`src/rtl/uart_pkg.sv`:
```
// Shared UART definitions: receiver FSM states, word geometry and default oversample rate.
package uart_pkg;
  typedef enum logic [2:0] {IDLE, START, DATA, PARITY, STOP, BREAK} state_t;
  localparam int DATA_BITS      = 8;
  localparam int WORD_W         = 9;
  localparam int OVERSAMPLE_DEF = 16;
endpackage

```
`src/rtl/uart_rx_sampler.sv`:
```
// rx synchronizer and bit-decision filter. With UART_RX_MAJORITY_EN the decision is a
// 2-of-3 vote over the last three baud ticks; otherwise it is the synchronized level itself.
module uart_rx_sampler (
  input  logic clk,
  input  logic reset,
`ifdef UART_RX_MAJORITY_EN
  input  logic baud_tick,
`endif
  input  logic rx,
  output logic rx_s,
  output logic bit_val
);
  logic rx_m;

  // Idle-high reset keeps a reset release from looking like a start edge
  always_ff @(posedge clk) begin
    if (reset) begin
      rx_m <= 1'b1;
      rx_s <= 1'b1;
    end else begin
      rx_m <= rx;
      rx_s <= rx_m;
    end
  end

`ifdef UART_RX_MAJORITY_EN
  logic [1:0] hist;

  always_ff @(posedge clk) begin
    if (reset)          hist <= 2'b11;
    else if (baud_tick) hist <= {hist[0], rx_s};
  end

  assign bit_val = (hist[1] & hist[0]) | (hist[1] & rx_s) | (hist[0] & rx_s);
`else
  assign bit_val = rx_s;
`endif
endmodule

```
`src/rtl/uart_rx_deframer.sv`:
```
// UART receive deframer: start/8 data/parity/stop, writes {parity, data} to the RX FIFO.
// Optional majority voting of bit samples is enabled by UART_RX_MAJORITY_EN.
module uart_rx_deframer
  import uart_pkg::*;
#(
  parameter int OVERSAMPLE = OVERSAMPLE_DEF,
  parameter bit PARITY_ODD = 1'b0
) (
  input  logic              clk,
  input  logic              reset,
  input  logic              baud_tick,
  input  logic              rx,
  input  logic              fifo_full,
  output logic              fifo_wr_en,
  output logic [WORD_W-1:0] fifo_din,
  output logic              parity_err,
  output logic              frame_err,
  output logic              overrun_err,
  output logic              busy
);
  localparam int CW = $clog2(OVERSAMPLE);
  localparam logic [CW-1:0] HALF = CW'(OVERSAMPLE/2 - 1);
  localparam logic [CW-1:0] FULL = CW'(OVERSAMPLE - 1);

  state_t                 state, state_n;
  logic [CW-1:0]          cnt, cnt_n;
  logic [2:0]             bit_idx, bit_idx_n;
  logic [DATA_BITS-1:0]   data, data_n;
  logic                   par, par_n;
  logic [WORD_W-1:0]      din_n;
  logic                   frame_ok, frame_ok_n, pe_n, fe_n;
  logic                   rx_s, bit_val;

  uart_rx_sampler u_sampler (
    .clk       (clk),
    .reset     (reset),
`ifdef UART_RX_MAJORITY_EN
    .baud_tick (baud_tick),
`endif
    .rx        (rx),
    .rx_s      (rx_s),
    .bit_val   (bit_val)
  );

  always_ff @(posedge clk) begin
    if (reset) begin
      state      <= IDLE;
      cnt        <= '0;
      bit_idx    <= '0;
      data       <= '0;
      par        <= 1'b0;
      fifo_din   <= '0;
      frame_ok   <= 1'b0;
      parity_err <= 1'b0;
      frame_err  <= 1'b0;
    end else begin
      state      <= state_n;
      cnt        <= cnt_n;
      bit_idx    <= bit_idx_n;
      data       <= data_n;
      par        <= par_n;
      fifo_din   <= din_n;
      frame_ok   <= frame_ok_n;
      parity_err <= pe_n;
      frame_err  <= fe_n;
    end
  end

  always_comb begin
    state_n    = state;
    cnt_n      = cnt;
    bit_idx_n  = bit_idx;
    data_n     = data;
    par_n      = par;
    din_n      = fifo_din;
    frame_ok_n = 1'b0;
    pe_n       = 1'b0;
    fe_n       = 1'b0;
    if (baud_tick) begin
      case (state)
        IDLE: if (!rx_s) begin
          state_n = START;
          cnt_n   = '0;
        end
        START: if (cnt == HALF) begin
          cnt_n     = '0;
          bit_idx_n = '0;
          state_n   = bit_val ? IDLE : DATA;
        end else cnt_n = cnt + 1'b1;
        DATA: if (cnt == FULL) begin
          cnt_n           = '0;
          data_n[bit_idx] = bit_val;
          if (bit_idx == 3'd7) state_n = PARITY;
          else                 bit_idx_n = bit_idx + 3'd1;
        end else cnt_n = cnt + 1'b1;
        PARITY: if (cnt == FULL) begin
          cnt_n   = '0;
          par_n   = bit_val;
          state_n = STOP;
        end else cnt_n = cnt + 1'b1;
        STOP: if (cnt == FULL) begin
          cnt_n = '0;
          if (bit_val) begin
            din_n      = {par, data};
            frame_ok_n = 1'b1;
            pe_n       = par ^ (^data) ^ PARITY_ODD;
            state_n    = IDLE;
          end else begin
            fe_n    = 1'b1;
            state_n = BREAK;
          end
        end else cnt_n = cnt + 1'b1;
        BREAK: if (rx_s) state_n = IDLE;
        default: state_n = IDLE;
      endcase
    end
  end

  // fifo_full is judged in the cycle the write is presented, not at the stop sample
  assign fifo_wr_en  = frame_ok & ~fifo_full;
  assign overrun_err = frame_ok & fifo_full;
  assign busy        = (state != IDLE);
endmodule

```
`config.mk`:
```
export PLATFORM = ihp-sg13g2
export DESIGN_NAME = uart_rx_deframer
export DESIGN_NICKNAME = d
export VERILOG_FILES = /design/src/rtl/uart_pkg.sv /design/src/rtl/uart_rx_sampler.sv /design/src/rtl/uart_rx_deframer.sv
export SDC_FILE = /design/constraint.sdc
export NUM_CORES = 1
export LEC_CHECK = 0
export ABC_CLOCK_PERIOD_IN_PS = 3000
export BUFFER_PORTS_ARGS = -buffer_cell sg13g2_buf_2
export CORE_ASPECT_RATIO = 0.6
export CORE_MARGIN = 18
export CORE_UTILIZATION = 35
export CTS_BUF_LIST = sg13g2_buf_4
export DETAILED_ROUTE_END_ITERATION = 8
export GPL_TIMING_DRIVEN = 0
export PLACE_DENSITY_LB_ADDON = 0.12
export SETUP_SLACK_MARGIN = 0.5
export SYNTH_ARGS = -nofsm -noshare
export SYNTH_HDL_FRONTEND = slang
export SYNTH_SLANG_ARGS = --single-unit
```
`constraint.sdc`:
```
create_clock -name clk -period 3 [get_ports clk]
set_input_delay 0.6 -clock clk [delete_from_list [all_inputs] [get_ports clk]]
set_output_delay 0.6 -clock clk [all_outputs]
set_load 0.01 [all_outputs]
```
==> flow_summary.json, run 1 <==
{
  "status": "finished, final reports clean",
  "crit_required_ns": 2.40,
  "tap-cell-count": 0,
  "drc": 0,
  "avgViaCountPerCell": 5.38,
  "setup-violations-final": 0,
  "p_per_area_nw_per_um2": 219,
  "slew_viol_final": 0,
  "synth_area_um2": 3270,
  "place_area_um2": 3730,
  "crit_path_start_kind": "flip-flop",
  "synth_common_cells": "dfrbpq_1, nand2_1, a21oi_1",
  "gp_congestion": 0.454,
  "antenna_found_initial": 0,
  "fin_setup_tns_ns": 0,
  "cts_tree": "built",
  "cts.repair.resized": 0,
  "cts.path.max_buffers": 2,
  "vias": 1502,
  "synth_cell_types": 28,
  "grt_pass1_vias": 1636,
  "syn_avg_cell_area_um2": 16.1,
  "dr.pass1.iters": 3,
  "synth_area_leaders": "dfrbpq_1, nand2_1, a21oi_1",
  "clock_skew_ns": 0.00511,
  "r2r_start": "state[1]",
  "ir_worst_vdd_uv": 3000,
  "yosys.area.top_type": "dfrbpq_1",
  "htree_levels": 3,
  "endpoint_kind": "output port",
  "die_y_um": 111,
  "ys_ff_latch": 33,
  "die_w_um": 161,
  "combinationalPowerShare_pct": 3.5,
  "r2r_slack_ns": 1.41,
  "critPathArrivalTime_ns": 1.13,
  "syn_to_final_growth_pct": 19.4,
  "seqPwrFrac_pct": 69.6,
  "grt-ovfl-total": 0,
  "hpwl_um": 4630,
  "yosysMostFrequentCell": "dfrbpq_1",
  "fin_area_um2": 3900,
  "ant_nets": 0,
  "grt_pass1_wl_um": 9760,
  "hold_viol_final": 0,
  "pwr-share-clk_pct": 26.9,
  "max_stage_delay_ns": 0.30,
  "synth_top_area_share_pct": 49.5,
  "start_util_pct": 36.6,
  "numPortBuffers": 17,
  "rsz0062_at_grt": "no",
  "drv_cap": 0,
  "die_area_um2": 17800,
  "cp_cell_sequence": "buf_4 -> buf_1 -> nor3_1 -> inv_1 -> buf_2",
  "drv_fanout": 0,
  "path_buf_inv": 4,
  "wire_per_inst_um": 21.2,
  "p_int_uw": 720,
  "worst_pin_slew_ns": 0.310,
  "hold_depth": 1,
  "critPathTopFamily": "buffers and inverters",
  "switching_share_pct": 15.8,
  "path_max_fanout": 8,
  "clk_pin_slew_ns": 0.04,
  "rows": 19,
  "r2r_end": "data[5]",
  "drive_gt1_share_pct": 12.9,
  "period_needed_ns": 1.73,
  "fp.coreArea_um2": 8930,
  "synth_flop_cell": "dfrbpq_1",
  "holdPathEnd": "u_sampler.bit_val",
  "wirelength_um": 5920,
  "grt_max_degree": 9,
  "numClockSinks": 33,
  "reg2reg_depth": 9,
  "yosysSeqAreaShare_pct": 49.5,
  "cts_setup_buffers": 0,
  "first_iter_violations": 61,
  "final_min_period_over_clock_period_pct": 57.5,
  "yosysWarnings": 1,
  "hold_path.class": "reg2reg",
  "critical_path_class": "reg2out",
  "diodes": 0,
  "min_from": "u_sampler.rx_m",
  "layout.nets": 279,
  "critPathSlowestCell": "nor3_1",
  "p_leak_uw": 0.324,
  "ios": 19,
  "synthCells": 203,
  "cts_hold_buffers": 0,
  "cp.depth": 5,
  "numCtsBuffers": 9,
  "insertion_delay_ns": 0.23,
  "power_switching_uw": 135,
  "groute.usage.overall_pct": 4.99,
  "slew_headroom_pct": 87.6,
  "cts-root-buf": "buf_4",
  "timing.fmax_mhz": 580
}
## cell families after synthesis
family | synth area share (%)
simple gates | 27.7
flops | 49.5
compound gates | 9.22
buf+inv | 6.50
xor+xnor | 3.55
mux | 3.33
other cells | 0.222
## metrics by stage
stage               std cells  power, µW  utilization [%]  setup slack, ns  hold WS (ns)
global route              279        890             43.7             1.18         0.299
finish                    279        856             43.7             1.27         0.284
detailed placement        263        632             41.8             1.09         0.271
floorplan                 235        622                -             1.42         0.266
CTS                       279        865             43.7             1.28         0.287
global placement          252        631             40.9             1.16         0.270
## cells in the final DEF, fill, tap and decap left out, drive strengths merged
cell	Yosys	layout
nand3	7	7
nand3b	2	2
and3	4	4
nor3	12	12
and4	4	4
mux2	6	6
o21ai	10	10
nand2b	5	5
or2	4	4
nor2b	12	12
or3	2	2
and2	3	3
nor2	5	5
nor4	5	5
dfrbpq	33	33
a221oi	2	2
nand2	29	29
tiehi	1	33
buf	13	50
a21oi	20	20
inv	11	18
xnor2	8	8
nand4	5	5
## final cells by class
type / count / area, µm²
plain buffers: 13 / 151
flip-flops and latches: 33 / 1620
multi-input cells: 145 / 1430
tie cells: 33 / 240
clock inverters: 7 / 38.1
repair buffers: 28 / 234
fillers: 569 / 5030
clock buffers: 9 / 131
inverters: 11 / 61.7
## state kept, by name (all words and copies together), names as in the netlist
register / cells
bit_idx: 3
data: 8
u_sampler.bit_val: 1
frame_ok: 1
cnt: 4
frame_err: 1
parity_err: 1
state: 3
par: 1
u_sampler.rx_m: 1
fifo_din: 9
## power groups by stage
stage | combinational [µW] | clock, µW | sequential, µW
floorplan | 19.7 | 0 | 603
CTS | 29.1 | 240 | 596
detailed placement | 29.1 | 0 | 603
global route | 34.3 | 260 | 595
finish | 29.7 | 230 | 596
global placement | 27.8 | 0 | 603
## per-layer routing
| layer | share of wire [%] | GRT usage, % | up-vias | routed length [µm] |
|---|---|---|---|---|
| Metal1 | - | - | 833 | - |
| Metal2 | 46 | 10.6 | 665 | 2700 |
| Metal3 | 54 | 9.44 | 4 | 3210 |
| Metal4 | 0.24 | 0 | 0 | 14 |
| Metal5 | 0 | 0 | - | 0 |
## worst max-delay path by stage
stage	start	endpoint
finish	state[1]	busy
global route	state[1]	busy
CTS	state[1]	busy
detailed placement	baud_tick	data[5]
global placement	baud_tick	data[2]
floorplan	baud_tick	data[6]
Power figures use the tool's default switching activity.
==> run 2: changes to the inputs <==
--- a/config.mk
+++ b/config.mk
@@ -5,7 +5,7 @@
 export SDC_FILE = /design/constraint.sdc
 export NUM_CORES = 1
 export LEC_CHECK = 0
-export ABC_CLOCK_PERIOD_IN_PS = 3000
+export ABC_CLOCK_PERIOD_IN_PS = 1560
 export BUFFER_PORTS_ARGS = -buffer_cell sg13g2_buf_2
 export CORE_ASPECT_RATIO = 0.6
 export CORE_MARGIN = 18
==> constraint.sdc (replaced) <==
create_clock -name clk -period 1.56 [get_ports clk]
set_input_delay 0.312 -clock clk [delete_from_list [all_inputs] [get_ports clk]]
set_output_delay 0.312 -clock clk [all_outputs]
set_load 0.01 [all_outputs]
==> run 2 against run 1 <==
Effect of this change: first-iteration DRC count grew 75%; sequential power rose by 93%; flip-flop and latch count unchanged; power is 95% higher; sequential share of layout area fell by 6.2 points; routed wire length is 20% higher; cell area increased by 18%; die area unchanged; critical path type is now reg2reg; critical endpoint is now data[3]; highest routed layer is now Metal5.
==> flow_summary.json, run 2 (synthesis gave the netlist of run 1 again) <==
{
  "status": "finished, final reports clean",
  "timing.fmax_mhz": 797,
  "tap-cell-count": 0,
  "cts-root-buf": "buf_4",
  "htree_levels": 3,
  "hpwl_um": 4580,
  "die_area_um2": 17800,
  "p_per_area_nw_per_um2": 363,
  "final_min_period_over_clock_period_pct": 80.5,
  "syn_to_final_growth_pct": 41.0,
  "fin_setup_tns_ns": 0,
  "numClockSinks": 33,
  "p_leak_uw": 0.295,
  "hold_viol_final": 0,
  "insertion_delay_ns": 0.23,
  "largest_register": "fifo_din",
  "wirelength_um": 7090,
  "ios": 19,
  "vias": 1750,
  "diodes": 0,
  "max_stage_delay_ns": 0.20,
  "drc": 0,
  "drive_gt1_share_pct": 31.1,
  "die_w_um": 161,
  "crit_path_start_kind": "flip-flop",
  "first_iter_violations": 107,
  "clk_pin_slew_ns": 0.04,
  "worst_pin_slew_ns": 0.294,
  "wire_per_inst_um": 22.5,
  "groute.usage.overall_pct": 5.77,
  "ant_nets": 0,
  "start_util_pct": 36.6,
  "grt_pass1_vias": 1764,
  "wl_metal3_um": 3400,
  "antenna_found_initial": 0,
  "hold_path.class": "in2reg",
  "fp.coreArea_um2": 8930,
  "cts.path.max_buffers": 2,
  "avgViaCountPerCell": 5.56,
  "clock_skew_ns": 0.00322,
  "slew_viol_final": 0,
  "drv_fanout": 0,
  "grt_pass1_wl_um": 11300,
  "period_needed_ns": 1.26,
  "rsz0062_at_grt": "yes",
  "layout.nets": 315,
  "whs_ns": 0.244,
  "die_y_um": 111,
  "critPathSlowestCell": "mux2_1",
  "wl_metal2_um": 3430,
  "slew_headroom_pct": 88.3,
  "final_cell_mix": "buf_1, tiehi, dfrbpq_1, buf_2, nand2_1",
  "rows": 19,
  "path_max_fanout": 4,
  "fillers": 525,
  "numPortBuffers": 17,
  "critical_path_class": "reg2reg",
  "largest_reg_flops": 9,
  "grt-ovfl-total": 0,
  "gp_congestion": 0.454,
  "setup-violations-final": 0,
  "drv_cap": 0,
  "ir_worst_vdd_uv": 2840,
  "crit_required_ns": 1.67,
  "endpoint_kind": "flip-flop",
  "reg_top3": "fifo_din x9, data x8, cnt x4",
  "grt_max_degree": 9,
  "wl_metal4_um": 268,
  "layout_commonest_cell": "buf_1",
  "numCtsBuffers": 9,
  "cts_tree": "built",
  "cp_cell_sequence": "and4_1 -> buf_8 -> nand4_1 -> buf_4 -> nor4_1 -> mux2_1 -> nor2b_1",
  "dr.pass1.iters": 4,
  "critPathArrivalTime_ns": 1.37
}
## run 2: changes by cell type in the layout (fill, tap and decap cells not counted), moves of 10 or more
| cell | change |
|---|---|
| a21oi_2 | +11 |
| buf_1 | +18 |
| a21oi_1 | -11 |
| nand2_2 | +10 |
| nand2_1 | -10 |
## run 2: final cells by class
type / instances / area (µm²) / area share [%]
Multi-Input combinational cell: 145 / 1640 / 35.6
Sequential cell: 33 / 1620 / 35.2
Timing Repair Buffer: 64 / 709 / 15.4
Tie cell: 33 / 240 / 5.20
Buffer: 13 / 163 / 3.54
Clock buffer: 9 / 131 / 2.83
Inverter: 11 / 65.3 / 1.42
Clock inverter: 7 / 38.1 / 0.827
## run 2: what timing repair did
item / in CTS / in global routing
endpoints found under the setup margin: 32 / 32
pin swaps: 29 / 18
hold buffers: 0 / 0
setup buffers: 28 / 8
resized for setup: 63 / 13
## run 2: final timing paths
kind,startpoint,to,slack (ns),cells past startpoint
worst max-delay path,cnt[2],data[3],0.30,7
worst min-delay path,rx,u_sampler.rx_m,0.24,2
worst max register to register,cnt[2],data[3],0.30,7
worst min register to register,u_sampler.rx_m,u_sampler.bit_val,0.29,1
## run 2: per-stage QoR
| stage | power, µW | worst slack (ns) | util, % | instances | cell area, µm² |
|---|---|---|---|---|---|
| 2_1_floorplan | 1200 | 0.345 | - | 235 | 3500 |
| 3_3_place_gp | 1210 | 0.0284 | 40.9 | 252 | 3650 |
| 3_5_place_dp | 1220 | 0.0166 | 41.8 | 263 | 3730 |
| 4_1_cts | 1670 | 0.306 | 49.5 | 307 | 4420 |
| 5_1_grt | 1730 | 0.221 | 51.6 | 315 | 4610 |
| 6_report | 1670 | 0.305 | 51.6 | 315 | 4610 |
## run 2: metal layers
metal | part of all wire [%] | track usage, %
Metal2 | 48 | 13.9
Metal3 | 48 | 9.64
Metal4 | 3.8 | 0.0782
Metal5 | 0.042 | 0
## run 2: where the power goes
group	switching, µW	internal, µW	total [µW]
clock network	220	224	445
registers	3.43	1140	1150
logic	50.1	30.1	80.2
## run 2: critical path: cells and delay by family (launching register included)
family                 cells  cell delay (ns)
AND/OR/NAND/NOR            4             0.54
buffers and inverters      2             0.21
multiplexers               1             0.20
flip-flops                 1             0.19
